The PDK used here is ASAP7 with modified .lib files: the timing, capacitance and power values were changed, while the .lef, .gds and wire RC files are unchanged. All results below are for the modified .lib, and differ from what the original PDK gives.

File: config.mk
export PLATFORM = asap7
export DESIGN_NAME = tt_um_ioannisin_rr_mux_arbiter
export DESIGN_NICKNAME = d
export VERILOG_FILES = /design/src/rtl/tt_um_ioannisin_rr_mux_arbiter.sv
export SDC_FILE = /design/constraint.sdc
export NUM_CORES = 1
export LEC_CHECK = 0
export BC_NLDM_LIB_FILES = /design/modified/asap7sc7p5t_AO_RVT_FF_nldm_211120.lib /design/modified/asap7sc7p5t_INVBUF_RVT_FF_nldm_220122.lib /design/modified/asap7sc7p5t_OA_RVT_FF_nldm_211120.lib /design/modified/asap7sc7p5t_SIMPLE_RVT_FF_nldm_211120.lib /design/modified/asap7sc7p5t_SEQ_RVT_FF_nldm_220123.lib
export BUFFER_PORTS_ARGS = -buffer_cell BUFx2_ASAP7_75t_R
export CORE_ASPECT_RATIO = 1.5
export CORE_MARGIN = 1.5
export CORE_UTILIZATION = 50
export CORNER = BC
export DETAILED_ROUTE_END_ITERATION = 6
export PLACE_DENSITY = 0.82
export SYNTH_ARGS = -nofsm -noshare
export SYNTH_HDL_FRONTEND = slang
export SYNTH_SLANG_ARGS = --single-unit
File: constraint.sdc
# times in ps, capacitances in fF
create_clock -name clk -period 335 [get_ports clk]
set_input_delay 50.25 -clock clk [delete_from_list [all_inputs] [get_ports clk]]
set_output_delay 50.25 -clock clk [all_outputs]
set_load 0.5 [all_outputs]
File: src/rtl/tt_um_ioannisin_rr_mux_arbiter.sv
`default_nettype none
// ============================================================================
// Module   : tt_um_ioannisin_rr_mux_arbiter
// Purpose  : Round-robin arbiter for four requesters. It shares a 4:1
//            single-bit mux output between them. The registered grant drives
//            the mux select. When other requesters are waiting, the owner
//            loses the grant after HOLD_MAX cycles, unless hold_lock is set.
// Ports    : clk, rst_n (async, active-low), ena (ignored)
//            ui_in[3:0]   req[3:0]      ui_in[7:4]  d[3:0] mux data
//            uio_in[0]    hold_lock     uio_in[7:1] unused
//            uo_out[3:0]  grant one-hot uo_out[5:4] sel
//            uo_out[6]    y             uo_out[7]   busy
//            uio_out, uio_oe: constant 0
// Revision : 1.0  initial release
// ============================================================================
module tt_um_ioannisin_rr_mux_arbiter #(
    parameter int HOLD_MAX = 8
) (
    input  logic       clk,
    input  logic       rst_n,
    input  logic       ena,
    input  logic [7:0] ui_in,
    input  logic [7:0] uio_in,
    output logic [7:0] uo_out,
    output logic [7:0] uio_out,
    output logic [7:0] uio_oe
);

    typedef enum logic [0:0] {
        IDLE  = 1'b0,
        GRANT = 1'b1
    } state_t;

    localparam logic [3:0] c_cnt_max = 4'(HOLD_MAX - 1);

    state_t     r_state, w_state_nxt;
    logic [1:0] r_sel, w_sel_nxt;
    logic [1:0] r_last, w_last_nxt;
    logic [3:0] r_cnt, w_cnt_nxt;

    logic [3:0] w_req;
    logic [3:0] w_d;
    logic       w_hold_lock;
    logic       w_found;
    logic [1:0] w_winner;
    logic [1:0] w_scan_idx;
    logic       w_busy;
    logic [3:0] w_grant;
    logic       w_y;

    assign w_req       = ui_in[3:0];
    assign w_d         = ui_in[7:4];
    assign w_hold_lock = uio_in[0];

    // Scan last+1, last+2, last+3, then last itself. Because last always names
    // the current owner while busy, the owner is checked last. On a timeout it
    // keeps the grant only when it is the sole requester. On a release its
    // req is 0, so it cannot win.
    always_comb begin
        w_found    = 1'b0;
        w_winner   = r_last;
        w_scan_idx = r_last;
        for (int i = 1; i <= 4; i++) begin
            w_scan_idx = r_last + 2'(i);
            if (!w_found && w_req[w_scan_idx]) begin
                w_found  = 1'b1;
                w_winner = w_scan_idx;
            end
        end
    end

    always_ff @(posedge clk or negedge rst_n) begin
        if (!rst_n) begin
            r_state <= IDLE;
            r_sel   <= 2'b00;
            r_last  <= 2'b11;
            r_cnt   <= 4'd0;
        end else begin
            r_state <= w_state_nxt;
            r_sel   <= w_sel_nxt;
            r_last  <= w_last_nxt;
            r_cnt   <= w_cnt_nxt;
        end
    end

    always_comb begin
        w_state_nxt = r_state;
        w_sel_nxt   = r_sel;
        w_last_nxt  = r_last;
        w_cnt_nxt   = r_cnt;
        case (r_state)
            IDLE: begin
                if (w_found) begin
                    w_state_nxt = GRANT;
                    w_sel_nxt   = w_winner;
                    w_last_nxt  = w_winner;
                    w_cnt_nxt   = 4'd0;
                end
            end
            GRANT: begin
                if (!w_req[r_sel]) begin
                    // Release: hand over in the same edge, or drop to idle.
                    // In idle, sel keeps the last owner.
                    w_cnt_nxt = 4'd0;
                    if (w_found) begin
                        w_sel_nxt  = w_winner;
                        w_last_nxt = w_winner;
                    end else begin
                        w_state_nxt = IDLE;
                    end
                end else if (!w_hold_lock && (r_cnt == c_cnt_max)) begin
                    // Timeout: the owner still requests, so w_found is set.
                    w_sel_nxt  = w_winner;
                    w_last_nxt = w_winner;
                    w_cnt_nxt  = 4'd0;
                end else if (r_cnt != c_cnt_max) begin
                    // With hold_lock set, cnt saturates at c_cnt_max. A timeout
                    // then fires on the first edge after hold_lock falls.
                    w_cnt_nxt = r_cnt + 4'd1;
                end
            end
            default: begin
                w_state_nxt = IDLE;
            end
        endcase
    end

    assign w_busy  = (r_state == GRANT);
    assign w_grant = w_busy ? (4'b0001 << r_sel) : 4'b0000;
    assign w_y     = w_busy ? w_d[r_sel] : 1'b0;

    assign uo_out  = {w_busy, w_y, r_sel, w_grant};
    assign uio_out = 8'h00;
    assign uio_oe  = 8'h00;

    logic w_unused;
    assign w_unused = &{1'b0, ena, uio_in[7:1]};

endmodule
`default_nettype wire

File: asap7_excerpts/config.mk
# From asap7/config.mk (excerpt)
# The design's config.mk overrides what is set with ?=.
export DONT_USE_CELLS          = *x1p*_ASAP7* *xp*_ASAP7*
export DONT_USE_CELLS          += SDF* ICG*
export IO_PLACER_H             ?= M4
export IO_PLACER_V             ?= M5
export PLACE_DENSITY ?= 0.60
export MIN_ROUTING_LAYER       ?= M2
export MIN_CLK_ROUTING_LAYER   ?= M4
export MAX_ROUTING_LAYER       ?= M7
File: asap7_excerpts/tech.lef
# From asap7/lef/asap7_tech_1x_201209.lef (excerpt)
LAYER M1
  TYPE ROUTING ;
  DIRECTION VERTICAL ;
  PITCH 0.036 ;
  WIDTH 0.018 ;
END M1
LAYER M2
  TYPE ROUTING ;
  DIRECTION HORIZONTAL ;
  WIDTH 0.018 ;
  PITCH 0.045 0.036 ;
END M2
LAYER M3
  TYPE ROUTING ;
  DIRECTION VERTICAL ;
  PITCH 0.036 ;
  WIDTH 0.018 ;
END M3
LAYER M4
  TYPE ROUTING ;
  DIRECTION HORIZONTAL ;
  PITCH 0.048 ;
  WIDTH 0.024 ;
END M4
LAYER M5
  TYPE ROUTING ;
  DIRECTION VERTICAL ;
  PITCH 0.048 ;
  WIDTH 0.024 ;
END M5
LAYER M6
  TYPE ROUTING ;
  DIRECTION HORIZONTAL ;
  PITCH 0.064 ;
  WIDTH 0.032 ;
END M6
LAYER M7
  TYPE ROUTING ;
  DIRECTION VERTICAL ;
  PITCH 0.064 ;
  WIDTH 0.032 ;
  TYPE ROUTING ;
  DIRECTION VERTICAL ;
END M7
# From asap7/lef/asap7sc7p5t_28_R_1x_220121a.lef (excerpt)
SITE asap7sc7p5t
  CLASS CORE ;
  SIZE 0.054 BY 0.270 ;
END asap7sc7p5t
File: asap7_excerpts/setRC.tcl
# From asap7/setRC.tcl (excerpt)
# Resistance in kohm and capacitance in fF, per um of wire. Final timing uses extracted values instead.
set_layer_rc -layer M2 -resistance 4.62311E-02 -capacitance 1.84542E-01
set_layer_rc -layer M3 -resistance 3.63251E-02 -capacitance 1.53955E-01
set_layer_rc -layer M4 -resistance 2.03083E-02 -capacitance 1.89434E-01
set_layer_rc -layer M5 -resistance 1.93005E-02 -capacitance 1.71593E-01
set_layer_rc -layer M6 -resistance 1.18619E-02 -capacitance 1.76146E-01
set_layer_rc -layer M7 -resistance 1.25311E-02 -capacitance 1.47030E-01
set_wire_rc -signal -resistance 3.23151E-02 -capacitance 1.73323E-01
set_wire_rc -clock -resistance 5.13971E-02 -capacitance 1.44549E-01
File: asap7_excerpts/modified/cells.lib
/* Modified .lib (not the original ASAP7 values) */
/* Excerpt of the modified library that the flow read. Cells: for some kinds of gate, the type with
   the most instances after synthesis (run 1). Some cells of the worst setup path after synthesis
   (run 1) are included. Delay tables are given for some arcs of that path, cut to the rows and
   columns near its slews and loads. Where several tables fit an arc's edges, the slowest sets its
   delay; tables that set no delay on this path are left out. Further tables are examples, with
   their first few index points only. All files have the units and conditions of the first.
   Everything else is left out. */
/* /design/modified/asap7sc7p5t_AO_RVT_FF_nldm_211120.lib (modified) */
library (asap7sc7p5t_AO_RVT_FF_nldm_211120) {
  delay_model : table_lookup;
  capacitive_load_unit (1,ff);
  leakage_power_unit : "1pW";
  time_unit : "1ps";
  voltage_unit : "1V";
  input_threshold_pct_fall : 50;
  input_threshold_pct_rise : 50;
  nom_voltage : 0.77;
  output_threshold_pct_fall : 50;
  output_threshold_pct_rise : 50;
  slew_lower_threshold_pct_fall : 10;
  slew_lower_threshold_pct_rise : 10;
  slew_upper_threshold_pct_fall : 90;
  slew_upper_threshold_pct_rise : 90;
  lu_table_template (delay_template_7x7_x1) {
    variable_1 : input_net_transition;
    variable_2 : total_output_net_capacitance;
  }
  power_lut_template (power_template_7x7_x1) {
    variable_1 : input_transition_time;
    variable_2 : total_output_net_capacitance;
  }
  cell (AO21x1_ASAP7_75t_R) {
    area : 0.08748;
    leakage_power () {
      value : 85.2957;
    }
    pin (Y) {
      direction : output;
      function : "(A1 * A2) + (B)";
      timing () {
        related_pin : "B";
        timing_sense : positive_unate;
        timing_type : combinational;
        when : "(!A1 * A2)";
        cell_fall (delay_template_7x7_x1) {
          index_1 ("5, 10, 20");
          index_2 ("0.72, 1.44, 2.88");
          values ( \
            "18.5825, 21.2894, 25.992", \
            "19.9649, 22.6739, 27.3626", \
            "22.5547, 25.2907, 30.0076" \
          );
        }
      }
      internal_power () {
        related_pin : "B";
        when : "(!A1 * !A2)";
        rise_power (power_template_7x7_x1) {
          index_1 ("5, 10, 20");
          index_2 ("0.72, 1.44");
          values ( \
            "0.107124, 0.112164", \
            "0.101981, 0.106127", \
            "0.0989688, 0.102728" \
          );
        }
      }
    }
    pin (A1) {
      direction : input;
      capacitance : 0.651008;
      rise_capacitance : 0.651008;
      fall_capacitance : 0.642177;
    }
    pin (A2) {
      direction : input;
      capacitance : 0.665882;
      rise_capacitance : 0.665882;
      fall_capacitance : 0.665701;
    }
    pin (B) {
      direction : input;
      capacitance : 0.666186;
      rise_capacitance : 0.658159;
      fall_capacitance : 0.666186;
    }
  }
}
/* /design/modified/asap7sc7p5t_INVBUF_RVT_FF_nldm_220122.lib (modified) */
library (asap7sc7p5t_INVBUF_RVT_FF_nldm_211120) {
  lu_table_template (delay_template_7x7_x1) {
    variable_1 : input_net_transition;
    variable_2 : total_output_net_capacitance;
  }
  power_lut_template (power_template_7x7_x1) {
    variable_1 : input_transition_time;
    variable_2 : total_output_net_capacitance;
  }
  cell (BUFx2_ASAP7_75t_R) {
    area : 0.0729;
    leakage_power () {
      value : 60.885;
    }
    pin (Y) {
      direction : output;
      function : "A";
      timing () {
        related_pin : "A";
        timing_sense : positive_unate;
        timing_type : combinational;
        cell_fall (delay_template_7x7_x1) {
          index_1 ("10, 20");
          index_2 ("1.44, 2.88");
          values ( \
            "15.033, 17.2451", \
            "18.1586, 20.3794" \
          );
        }
      }
      internal_power () {
        related_pin : "A";
        rise_power (power_template_7x7_x1) {
          index_1 ("5, 10");
          index_2 ("1.44, 2.88, 5.76");
          values ( \
            "0.157715, 0.164912, 0.172551", \
            "0.152994, 0.159261, 0.166534" \
          );
        }
      }
    }
    pin (A) {
      direction : input;
      capacitance : 0.455863;
      rise_capacitance : 0.455863;
      fall_capacitance : 0.455598;
    }
  }
  cell (INVx1_ASAP7_75t_R) {
    area : 0.04374;
    leakage_power () {
      value : 23.1575;
    }
    pin (Y) {
      direction : output;
      function : "!A";
      timing () {
        related_pin : "A";
        timing_sense : negative_unate;
        timing_type : combinational;
        cell_rise (delay_template_7x7_x1) {
          index_1 ("5, 10, 20");
          index_2 ("0.72, 1.44, 2.88");
          values ( \
            "4.68473, 6.46604, 9.95413", \
            "6.01789, 7.98289, 11.4553", \
            "7.90457, 10.5147, 14.6276" \
          );
        }
      }
    }
    pin (A) {
      direction : input;
      capacitance : 0.533298;
      rise_capacitance : 0.533269;
      fall_capacitance : 0.533298;
    }
  }
}
/* /design/modified/asap7sc7p5t_OA_RVT_FF_nldm_211120.lib (modified) */
library (asap7sc7p5t_OA_RVT_FF_nldm_211120) {
  lu_table_template (delay_template_7x7_x1) {
    variable_1 : input_net_transition;
    variable_2 : total_output_net_capacitance;
  }
  cell (OA211x2_ASAP7_75t_R) {
    area : 0.11664;
    leakage_power () {
      value : 159.311;
    }
    pin (Y) {
      direction : output;
      function : "(A1 * B * C) + (A2 * B * C)";
      timing () {
        related_pin : "B";
        timing_sense : positive_unate;
        timing_type : combinational;
        when : "(A1 * A2 * C)";
        cell_fall (delay_template_7x7_x1) {
          index_1 ("5, 10");
          index_2 ("1.44, 2.88, 5.76");
          values ( \
            "30.6851, 34.1398, 39.6275", \
            "32.5854, 36.0361, 41.5364" \
          );
        }
      }
    }
    pin (A1) {
      direction : input;
      capacitance : 0.606106;
      rise_capacitance : 0.601036;
      fall_capacitance : 0.606106;
    }
    pin (A2) {
      direction : input;
      capacitance : 0.638869;
      rise_capacitance : 0.638475;
      fall_capacitance : 0.638869;
    }
    pin (B) {
      direction : input;
      capacitance : 0.489459;
      rise_capacitance : 0.489459;
      fall_capacitance : 0.481926;
    }
    pin (C) {
      direction : input;
      capacitance : 0.500932;
      rise_capacitance : 0.500932;
      fall_capacitance : 0.491839;
    }
  }
}
/* /design/modified/asap7sc7p5t_SIMPLE_RVT_FF_nldm_211120.lib (modified) */
library (asap7sc7p5t_SIMPLE_RVT_FF_nldm_250407) {
  lu_table_template (delay_template_7x7) {
    variable_1 : input_net_transition;
    variable_2 : total_output_net_capacitance;
  }
  cell (AND2x2_ASAP7_75t_R) {
    area : 0.08748;
    pin (Y) {
      direction : output;
      function : "(A * B)";
      timing () {
        related_pin : "A";
        timing_sense : positive_unate;
        timing_type : combinational;
        cell_fall (delay_template_7x7) {
          index_1 ("5, 10, 20");
          index_2 ("1.44, 2.88, 5.76");
          values ( \
            "18.1903, 20.9655, 25.6828", \
            "20.2825, 23.0577, 27.7807", \
            "24.3733, 27.1499, 31.8779" \
          );
        }
      }
    }
    pin (A) {
      direction : input;
      capacitance : 0.492008;
      rise_capacitance : 0.492008;
      fall_capacitance : 0.482185;
    }
    pin (B) {
      direction : input;
      capacitance : 0.502;
      rise_capacitance : 0.501241;
      fall_capacitance : 0.502;
    }
  }
  cell (AND3x1_ASAP7_75t_R) {
    area : 0.08748;
    cell_leakage_power : 63.8375;
    leakage_power () {
      value : 63.8375;
    }
    pin (Y) {
      direction : output;
      function : "(A * B * C)";
    }
    pin (A) {
      direction : input;
      capacitance : 0.56839;
      rise_capacitance : 0.567607;
      fall_capacitance : 0.56839;
    }
    pin (B) {
      direction : input;
      capacitance : 0.532829;
      rise_capacitance : 0.532829;
      fall_capacitance : 0.52311;
    }
    pin (C) {
      direction : input;
      capacitance : 0.561513;
      rise_capacitance : 0.561513;
      fall_capacitance : 0.551126;
    }
  }
  cell (NAND2x1_ASAP7_75t_R) {
    area : 0.08748;
    cell_leakage_power : 54.7671;
    leakage_power () {
      value : 54.7671;
    }
    pin (Y) {
      direction : output;
      function : "(!A) + (!B)";
      timing () {
        related_pin : "A";
        timing_sense : negative_unate;
        timing_type : combinational;
        cell_rise (delay_template_7x7) {
          index_1 ("5, 10");
          index_2 ("0.72, 1.44, 2.88");
          values ( \
            "6.2815, 7.90333, 11.0559", \
            "7.60912, 9.24064, 12.4147" \
          );
        }
      }
    }
    pin (A) {
      direction : input;
      capacitance : 0.960292;
      rise_capacitance : 0.960292;
      fall_capacitance : 0.930326;
    }
    pin (B) {
      direction : input;
      capacitance : 0.961689;
      rise_capacitance : 0.960257;
      fall_capacitance : 0.961689;
    }
  }
  cell (NOR2x1_ASAP7_75t_R) {
    area : 0.08748;
    cell_leakage_power : 64.2221;
    leakage_power () {
      value : 64.2221;
    }
    pin (Y) {
      direction : output;
      function : "(!A * !B)";
      timing () {
        related_pin : "A";
        timing_sense : negative_unate;
        timing_type : combinational;
        cell_rise (delay_template_7x7) {
          index_1 ("5, 10, 20");
          index_2 ("0.72, 1.44");
          values ( \
            "6.17799, 7.89804", \
            "7.28769, 9.06264", \
            "8.71734, 10.8336" \
          );
        }
      }
    }
    pin (A) {
      direction : input;
      capacitance : 1.01318;
      rise_capacitance : 0.979058;
      fall_capacitance : 1.01318;
    }
    pin (B) {
      direction : input;
      capacitance : 1.0269;
      rise_capacitance : 1.0269;
      fall_capacitance : 1.02507;
    }
  }
  cell (OR2x2_ASAP7_75t_R) {
    area : 0.08748;
    pin (Y) {
      direction : output;
      function : "(A) + (B)";
      timing () {
        related_pin : "B";
        timing_sense : positive_unate;
        timing_type : combinational;
        cell_fall (delay_template_7x7) {
          index_1 ("5, 10, 20");
          index_2 ("1.44, 2.88");
          values ( \
            "21.5793, 24.8342", \
            "23.5619, 26.8225", \
            "27.5907, 30.8331" \
          );
        }
      }
    }
    pin (A) {
      direction : input;
      capacitance : 0.568378;
      rise_capacitance : 0.555896;
      fall_capacitance : 0.568378;
    }
    pin (B) {
      direction : input;
      capacitance : 0.566322;
      rise_capacitance : 0.566322;
      fall_capacitance : 0.565756;
    }
  }
  cell (OR4x1_ASAP7_75t_R) {
    area : 0.10206;
    cell_leakage_power : 63.5098;
    leakage_power () {
      value : 63.5098;
    }
    pin (Y) {
      direction : output;
      function : "(A) + (B) + (C) + (D)";
    }
    pin (A) {
      direction : input;
      capacitance : 0.650361;
      rise_capacitance : 0.650361;
      fall_capacitance : 0.648826;
    }
    pin (B) {
      direction : input;
      capacitance : 0.607509;
      rise_capacitance : 0.596123;
      fall_capacitance : 0.607509;
    }
    pin (C) {
      direction : input;
      capacitance : 0.606211;
      rise_capacitance : 0.593669;
      fall_capacitance : 0.606211;
    }
    pin (D) {
      direction : input;
      capacitance : 0.624139;
      rise_capacitance : 0.610503;
      fall_capacitance : 0.624139;
    }
  }
  cell (TIEHIx1_ASAP7_75t_R) {
    area : 0.04374;
    cell_leakage_power : 1.1416;
    leakage_power () {
      value : 1.1416;
    }
    pin (H) {
      direction : output;
      function : "1";
    }
  }
}
/* /design/modified/asap7sc7p5t_SEQ_RVT_FF_nldm_220123.lib (modified) */
library (asap7sc7p5t_SEQ_RVT_FF_nldm_220123) {
  lu_table_template (delay_template_7x7) {
    variable_1 : input_net_transition;
    variable_2 : total_output_net_capacitance;
  }
  power_lut_template (passive_power_template_7x1) {
    variable_1 : input_transition_time;
  }
  cell (DFFASRHQNx1_ASAP7_75t_R) {
    area : 0.37908;
    leakage_power () {
      value : 217.365;
    }
    pin (QN) {
      direction : output;
      function : "IQN";
      timing () {
        related_pin : "CLK";
        timing_sense : non_unate;
        timing_type : rising_edge;
        cell_fall (delay_template_7x7) {
          index_1 ("5, 10, 20");
          index_2 ("0.72, 1.44, 2.88");
          values ( \
            "40.5399, 44.8892, 51.8998", \
            "42.2406, 46.5955, 53.6069", \
            "45.351, 49.699, 56.72" \
          );
        }
      }
    }
    pin (CLK) {
      direction : input;
      capacitance : 0.513215;
      rise_capacitance : 0.513215;
      fall_capacitance : 0.513017;
      internal_power () {
        when : "(!D * !RESETN * !SETN * !QN)";
        rise_power (passive_power_template_7x1) {
          index_1 ("5, 10, 20");
          values ( \
            "0.210735, 0.207686, 0.204732" \
          );
        }
      }
    }
    pin (D) {
      direction : input;
      capacitance : 0.635898;
      rise_capacitance : 0.635898;
      fall_capacitance : 0.632921;
    }
    pin (RESETN) {
      direction : input;
      capacitance : 0.818967;
      rise_capacitance : 0.818967;
      fall_capacitance : 0.816309;
    }
    pin (SETN) {
      direction : input;
      capacitance : 1.18775;
      rise_capacitance : 1.18535;
      fall_capacitance : 1.18775;
    }
    ff (IQN,IQNN) {
      clear : "!SETN";
      clocked_on : "CLK";
      next_state : "!D";
      preset : "!RESETN";
    }
  }
}
(results with the modified .lib)
Cells and area after synthesis (run 1), for the excerpt's cell types
{ "synth_cells_by_type": {"columns": ["lib_cell", "n", "area_um2"], "rows": [
  ["BUFx2", 22, 1.604],
  ["INVx1", 13, 0.569],
  ["DFFASRHQNx1", 9, 3.412],
  ["AO21x1", 9, 0.787],
  ["OR4x1", 5, 0.510],
  ["AND3x1", 5, 0.437],
  ["OA211x2", 4, 0.467],
  ["AND2x2", 4, 0.350],
  ["NAND2x1", 4, 0.350],
  ["OR2x2", 3, 0.262],
  ["NOR2x1", 2, 0.175],
  ["TIEHIx1", 1, 0.044],
  ["other types (18)", 35, 4.053],
  ["total", 116, 13.020]
]} }

Worst setup path after synthesis (run 1), arc by arc
OpenSTA, ideal clock, no wires.
{ "synth_path_start": {"path_kind": "register -> output", "launch_clk_at_ps": 0.0} }
{ "synth_arcs": {"columns": ["lib_cell", "pins", "edges", "input_slew_ps", "fanout", "load_fF", "cell_delay_ps"], "rows": [
  ["DFFASRHQNx1", "CLK to QN", "rise to fall", 0.0, 2, 1.48, 43.4],
  ["BUFx3", "A to Y", "fall to fall", 21.4, 10, 6.59, 22.2],
  ["AND2x2", "A to Y", "fall to fall", 14.4, 1, 0.67, 20.6],
  ["AO21x1", "B to Y", "fall to fall", 6.8, 1, 0.57, 18.5],
  ["OR2x2", "B to Y", "fall to fall", 8.1, 1, 0.48, 20.7],
  ["OA211x2", "B to Y", "fall to fall", 8.3, 1, 0.46, 29.6],
  ["BUFx2", "A to Y", "fall to fall", 10.5, 1, 0.50, 13.8]
]} }
{ "synth_capture": {"arrival_ps": 168.7, "required_time_ps": 284.8, "path_slack_ps": 116.1} }

(results with the modified .lib)
==> out/results.tsv, run 1 <==
metric	value	unit
Die Ht	9.25	um
layout net count	153	
I/O Buffers	18	
FF+latch area	3.41	um^2
most area-consuming cells after synthesis	DFFASRHQNx1 26%, BUFx2 12%, AO21x1 6.0%	
YS warnings	1	
grt M4 use	2.04	%
Reg-to-Reg Start	r_sel[1]	
MaxCap Viol Count	0	
Slew headroom	77.6	%
maximum fanout along the worst path	11	
Worst EP required	285	ps
GP Congestion	0.531	
hold-fix buffers at CTS	0	
largest net degree at the start of global routing	12	
#FFs+latches synth	9	
post-route cell area	14.6	um^2
Num CTS Buffers	3	
f_max	3660	MHz
WL final	251	um
asr flop ratio synth	100	%
Hold WC Path Type	in -> async	
area fraction of the dominant cell type after synthesis	26.2	%
Worst Hold Margin	17.9	ps
R2R cell count	4	
WL per Instance	1.42	um
Mapped Cells	116	
crit path kind	reg -> out	
root buf cell	BUFx2	
Ant. Diodes	0	
leakage power total	0.00661	uW
pre-CTS setup slack	95.1	ps
busiest grt layer	M3	
clock period minus worst slack	273	ps
ratio of cells with drive above 1 in the final layout	31.6	%
Worst-path clk slew	13	ps
postcts setup bufs	0	
CTS tree	built	
final setup TNS	0	ps
critical path cell sequence	AND2x2, AO21x1, OR2x2, OA211x2, BUFx2	
multi-input gate area in the final layout	6.59	um^2
vias in the first global route	903	
Std-Cell Rows	22	
Critical Path AT	223	ps
critical path launch point type	flip-flop	
Overall Global Routing Usage	4.77	%
CP Capture Type	primary output	
most frequent cell after synthesis	BUFx2	
Hold Vio Cnt, Final	0	
first-pass GRT wire length	409	um
area delta synth->final	12.4	%
Max IR drop VDD	6.60	mV
measured slew at the worst slew-check pin	71.5	ps
Placed Area	14.4	um^2
# H-tree levels	1	
Synth top cells by count	22 x BUFx2, 13 x INVx1, 9 x AO21x1, 9 x DFFASRHQNx1	
final setup vio count	0	
crit path capture	uo_out[6]	
fin crit share	81.5	%
M2 Use GR	7.98	%
synthesized cell area	13.0	um^2
CP max stage delay	73	ps
initial drt markers	18	
Die Footprint	66.3	um^2
mean post-synth cell area	0.112	um^2
synth unique cells	30	
Die Wd	7.17	um
M3 Track Usage GR	10.5	%
fillers	151	
drt drc	0	
total number of vias	974	
Top Ports	43	
Worst path depth	5	
Via-to-Cell Ratio	5.50	
critical path launch point	r_sel[1]	
Primary FF master, synth	DFFASRHQNx1	
GRT overflow	0	
delay-heaviest family, CP	flip-flops	
Clock Skew	1.38	ps
status	finished clean	
Initial Utilization	53.4	%
internal reg-to-reg setup slack	98	ps
area leader, netlist	DFFASRHQNx1	
Initial DRT Pass Iterations	4	
Seq/Total Area, Yosys	26.2	%
core region area	24.4	um^2
max-slew violations	0	
crit path buf inv count	1	
clk buf depth	2	
Worst-Skew Late Latency	28	ps
slowest cell on the critical path	DFFASRHQNx1	
post_cts resized	0	
Setup WS post-layout	62.0	ps
Critical R2R Capture	r_sel[1]	
clock tree sinks	9	
Power per Cell Area	17200	mW/mm^2
RSZ-0062 raised after global routing	false	
Routed Antenna Nets	0	
post-DP HPWL	215	um
per-stage QoR:
stage | total power, uW | utilization, % | instances
2_1_floorplan | 216 | - | 139
3_3_place_gp | 225 | 59.0 | 173
3_5_place_dp | 229 | 59.0 | 173
4_1_cts | 252 | 60.0 | 177
5_1_grt | 264 | 60.0 | 177
6_report | 252 | 60.0 | 177
metal layers:
| metal | up-vias | routed length [um] |
|---|---|---|
| M7 | - | 0 |
| M6 | 0 | 0 |
| M5 | 2 | 23 |
| M4 | 31 | 19 |
| M3 | 54 | 134 |
| M2 | 505 | 75 |
| M1 | 382 | - |
cell usage in the layout, fill, tap and decap left out, types with 4 or more instances in the layout:
cell type and count:
AND2x2 4, AND3x1 5, AO21x1 9, AOI21x1 4, BUFx2 21, DFFASRHQNx1 9, INVx1 14, NAND2x1 4
OA211x2 4, OR3x1 5, OR4x1 5, TIEHIx1 9, TIELOx1 16
final cells by class:
class	instances	area share [%]
timing repair buffer	18	8.96
clock buffer	3	1.49
sequential	9	23.3
inverter	15	4.68
multi-input combinational	62	45.0
clock inverter	1	0.299
tie	25	7.47
tap	44	8.76
power by group:
group / leakage, uW / internal (uW) / switching (uW)
logic: 0.00533 / 79.5 / 81.3
registers: 0.00118 / 37.1 / 31.6
clock network: 0.000103 / 8.96 / 13.3
cell families after synthesis:
family	synth area share, %
buffers and inverters	22.5
AOI/OAI and AO/OA	28.8
and+or+nand+nor	21.8
DFF	26.2
other	0.672
registers in the layout (all words and copies together) (netlist names):
signal	flops
r_sel	2
r_state	1
r_cnt	4
r_last	2
worst min-delay path by stage:
stage	to	depth (start not counted)
2_1_floorplan	r_last[0]	0
3_3_place_gp	r_cnt[3]	1
3_5_place_dp	r_cnt[3]	1
4_1_cts	r_cnt[0]	1
5_1_grt	r_cnt[0]	1
6_report	r_cnt[0]	1
Power figures use the tool's default switching activity.
==> run 2, diff against run 1 <==
--- a/config.mk
+++ b/config.mk
@@ -9,10 +9,10 @@
 export BUFFER_PORTS_ARGS = -buffer_cell BUFx2_ASAP7_75t_R
 export CORE_ASPECT_RATIO = 1.5
 export CORE_MARGIN = 1.5
-export CORE_UTILIZATION = 50
+export CORE_UTILIZATION = 49
 export CORNER = BC
 export DETAILED_ROUTE_END_ITERATION = 6
-export PLACE_DENSITY = 0.82
+export PLACE_DENSITY = 0.8
 export SYNTH_ARGS = -nofsm -noshare
 export SYNTH_HDL_FRONTEND = slang
 export SYNTH_SLANG_ARGS = --single-unit
==> constraint.sdc (replaced) <==
# times in ps, capacitances in fF
create_clock -name clk -period 279 [get_ports clk]
set_input_delay 41.85 -clock clk [delete_from_list [all_inputs] [get_ports clk]]
set_output_delay 41.85 -clock clk [all_outputs]
set_load 0.5 [all_outputs]
(results with the modified .lib)
==> run 2 against run 1 <==
Net effect:
- count of clock-buffer cells in the layout did not move
- clock skew barely moved
- sequential cell count did not move
- wire length fell by 1.2%
==> out/results.tsv, run 2 (synthesized netlist as in run 1, its figures left out) <==
metric	value	unit
Reg-to-Reg Start	r_sel[1]	
hold-fix buffers at CTS	0	
P_int	151	uW
Max IR drop VDD	6.38	mV
most frequent cells in the layout	21 x BUFx2, 16 x TIELOx1, 14 x INVx1	
Worst EP required	237	ps
post-DP HPWL	212	um
clock tree sinks	9	
Initial DRT Pass Iterations	4	
WL per Instance	1.40	um
Psw	151	uW
crit path kind	reg -> out	
Hold WC Path Type	in -> async	
Num CTS Buffers	3	
Die Footprint	67.1	um^2
post-route cell area	14.6	um^2
Hold Vio Cnt, Final	0	
max-slew violations	0	
Initial Utilization	52.7	%
total number of vias	980	
Die Ht	9.31	um
clock period minus worst slack	264	ps
busiest grt layer	M3	
core region area	24.7	um^2
clock group share of total power	8.9	%
GP Congestion	0.546	
DR WL M4	14	um
# H-tree levels	1	
root buf cell	BUFx2	
Critical Path AT	222	ps
CTS tree	built	
Net Sw Frac	50.0	%
Reg power frac	27.3	%
critical path launch point type	flip-flop	
initial drt markers	7	
fillers	152	
Std-Cell Rows	22	
f_max	3790	MHz
clk buf depth	2	
Routed Antenna Nets	0	
Ant. Diodes	0	
GRT overflow	0	
wl on M2	71	um
max FFs per register	4	
first-pass GRT wire length	413	um
Gate power share	63.8	%
M2 Use GR	7.27	%
M3 routed WL	128	um
M3 Track Usage GR	10.5	%
Worst-Skew Late Latency	27	ps
Largest Register	r_cnt	
final setup vio count	0	
MaxCap Viol Count	0	
Critical R2R Capture	r_sel[1]	
most common cell after layout, fill and taps aside	BUFx2	
status	finished clean	
post_cts resized	0	
vias in the first global route	985	
ratio of cells with drive above 1 in the final layout	31.6	%
Power per Cell Area	20600	mW/mm^2
Via-to-Cell Ratio	5.54	
Placed Area	14.4	um^2
postcts setup bufs	0	
leakage power total	0.00661	uW
fin crit share	94.5	%
Overall Global Routing Usage	4.65	%
I/O Buffers	18	
Die Wd	7.21	um
internal reg-to-reg setup slack	42	ps
RSZ-0062 raised after global routing	false	
Slew headroom	78.2	%
drt drc	0	
Top Ports	43	
layout net count	153	
measured slew at the worst slew-check pin	69.7	ps
CP Capture Type	primary output	
registers with the most flip-flops	r_cnt: 4 flops, r_last: 2 flops, r_sel: 2 flops	
area delta synth->final	12.4	%
Worst-path clk slew	13	ps
WL final	248	um
R2R cell count	5	
grt M4 use	0.886	%
Clock Skew	1.38	ps
final setup TNS	0	ps
largest net degree at the start of global routing	12	
maximum fanout along the worst path	11	
-- run 2: cell counts in the layout (fill, tap and decap cells not counted) --
No cell type changed its count.
-- run 2: worst max-delay path: stages (launching register included) --
cell and delay, ps:
DFFASRHQNx1 72, AND2x2 35, AO21x1 20, OR2x2 21, OA211x2 30, BUFx2 14
-- run 2: worst max path at each step --
stage | start | end | slack [ps] | cells past startpoint
floorplan | r_sel[0] | r_cnt[2] | 66 | 5
global placement | r_sel[1] | r_sel[1] | 44 | 5
detailed placement | r_sel[1] | r_sel[1] | 42 | 5
CTS | r_sel[1] | uo_out[6] | 13 | 5
global route | r_sel[1] | uo_out[6] | 8 | 5
finish | r_sel[1] | uo_out[6] | 15 | 5
-- run 2: stage by stage --
step | std cells | setup slack [ps] | hold WS (ps) | util (%) | power [uW]
after floorplan | 139 | 66.0 | 13.2 | - | 259
after global placement | 173 | 44.3 | 44.1 | 58.2 | 272
after detailed placement | 173 | 42.3 | 45.0 | 58.2 | 277
after CTS | 177 | 13.2 | 10.0 | 59.3 | 303
after global routing | 177 | 7.85 | 10.0 | 59.3 | 318
final | 177 | 15.3 | 9.98 | 59.3 | 302
-- run 2: cell type report --
class,count,area (um^2),area share [%]
tap,44,1.28,8.76
sequential,9,3.41,23.3
inverter,15,0.685,4.68
timing repair buffer,18,1.31,8.96
tie,25,1.09,7.47
clock buffer,3,0.219,1.49
multi-input combinational,62,6.59,45.0
clock inverter,1,0.0437,0.299
-- run 2: power groups by stage --
stage / clock [uW] / combinational (uW) / sequential [uW]
floorplan: 0 / 205 / 54.3
global placement: 0 / 190 / 82.3
detailed placement: 0 / 194 / 83.1
CTS: 27.0 / 194 / 82.7
global route: 28.3 / 205 / 85.2
finish: 26.8 / 192 / 82.5
-- run 2: per-layer routing --
layer  share of wire (%)  vias up
M3                    52       63
M1                     -      382
M2                    29      501
M5                    13        0
M4                   5.6       34
M6                     0        0
M7                     0        -
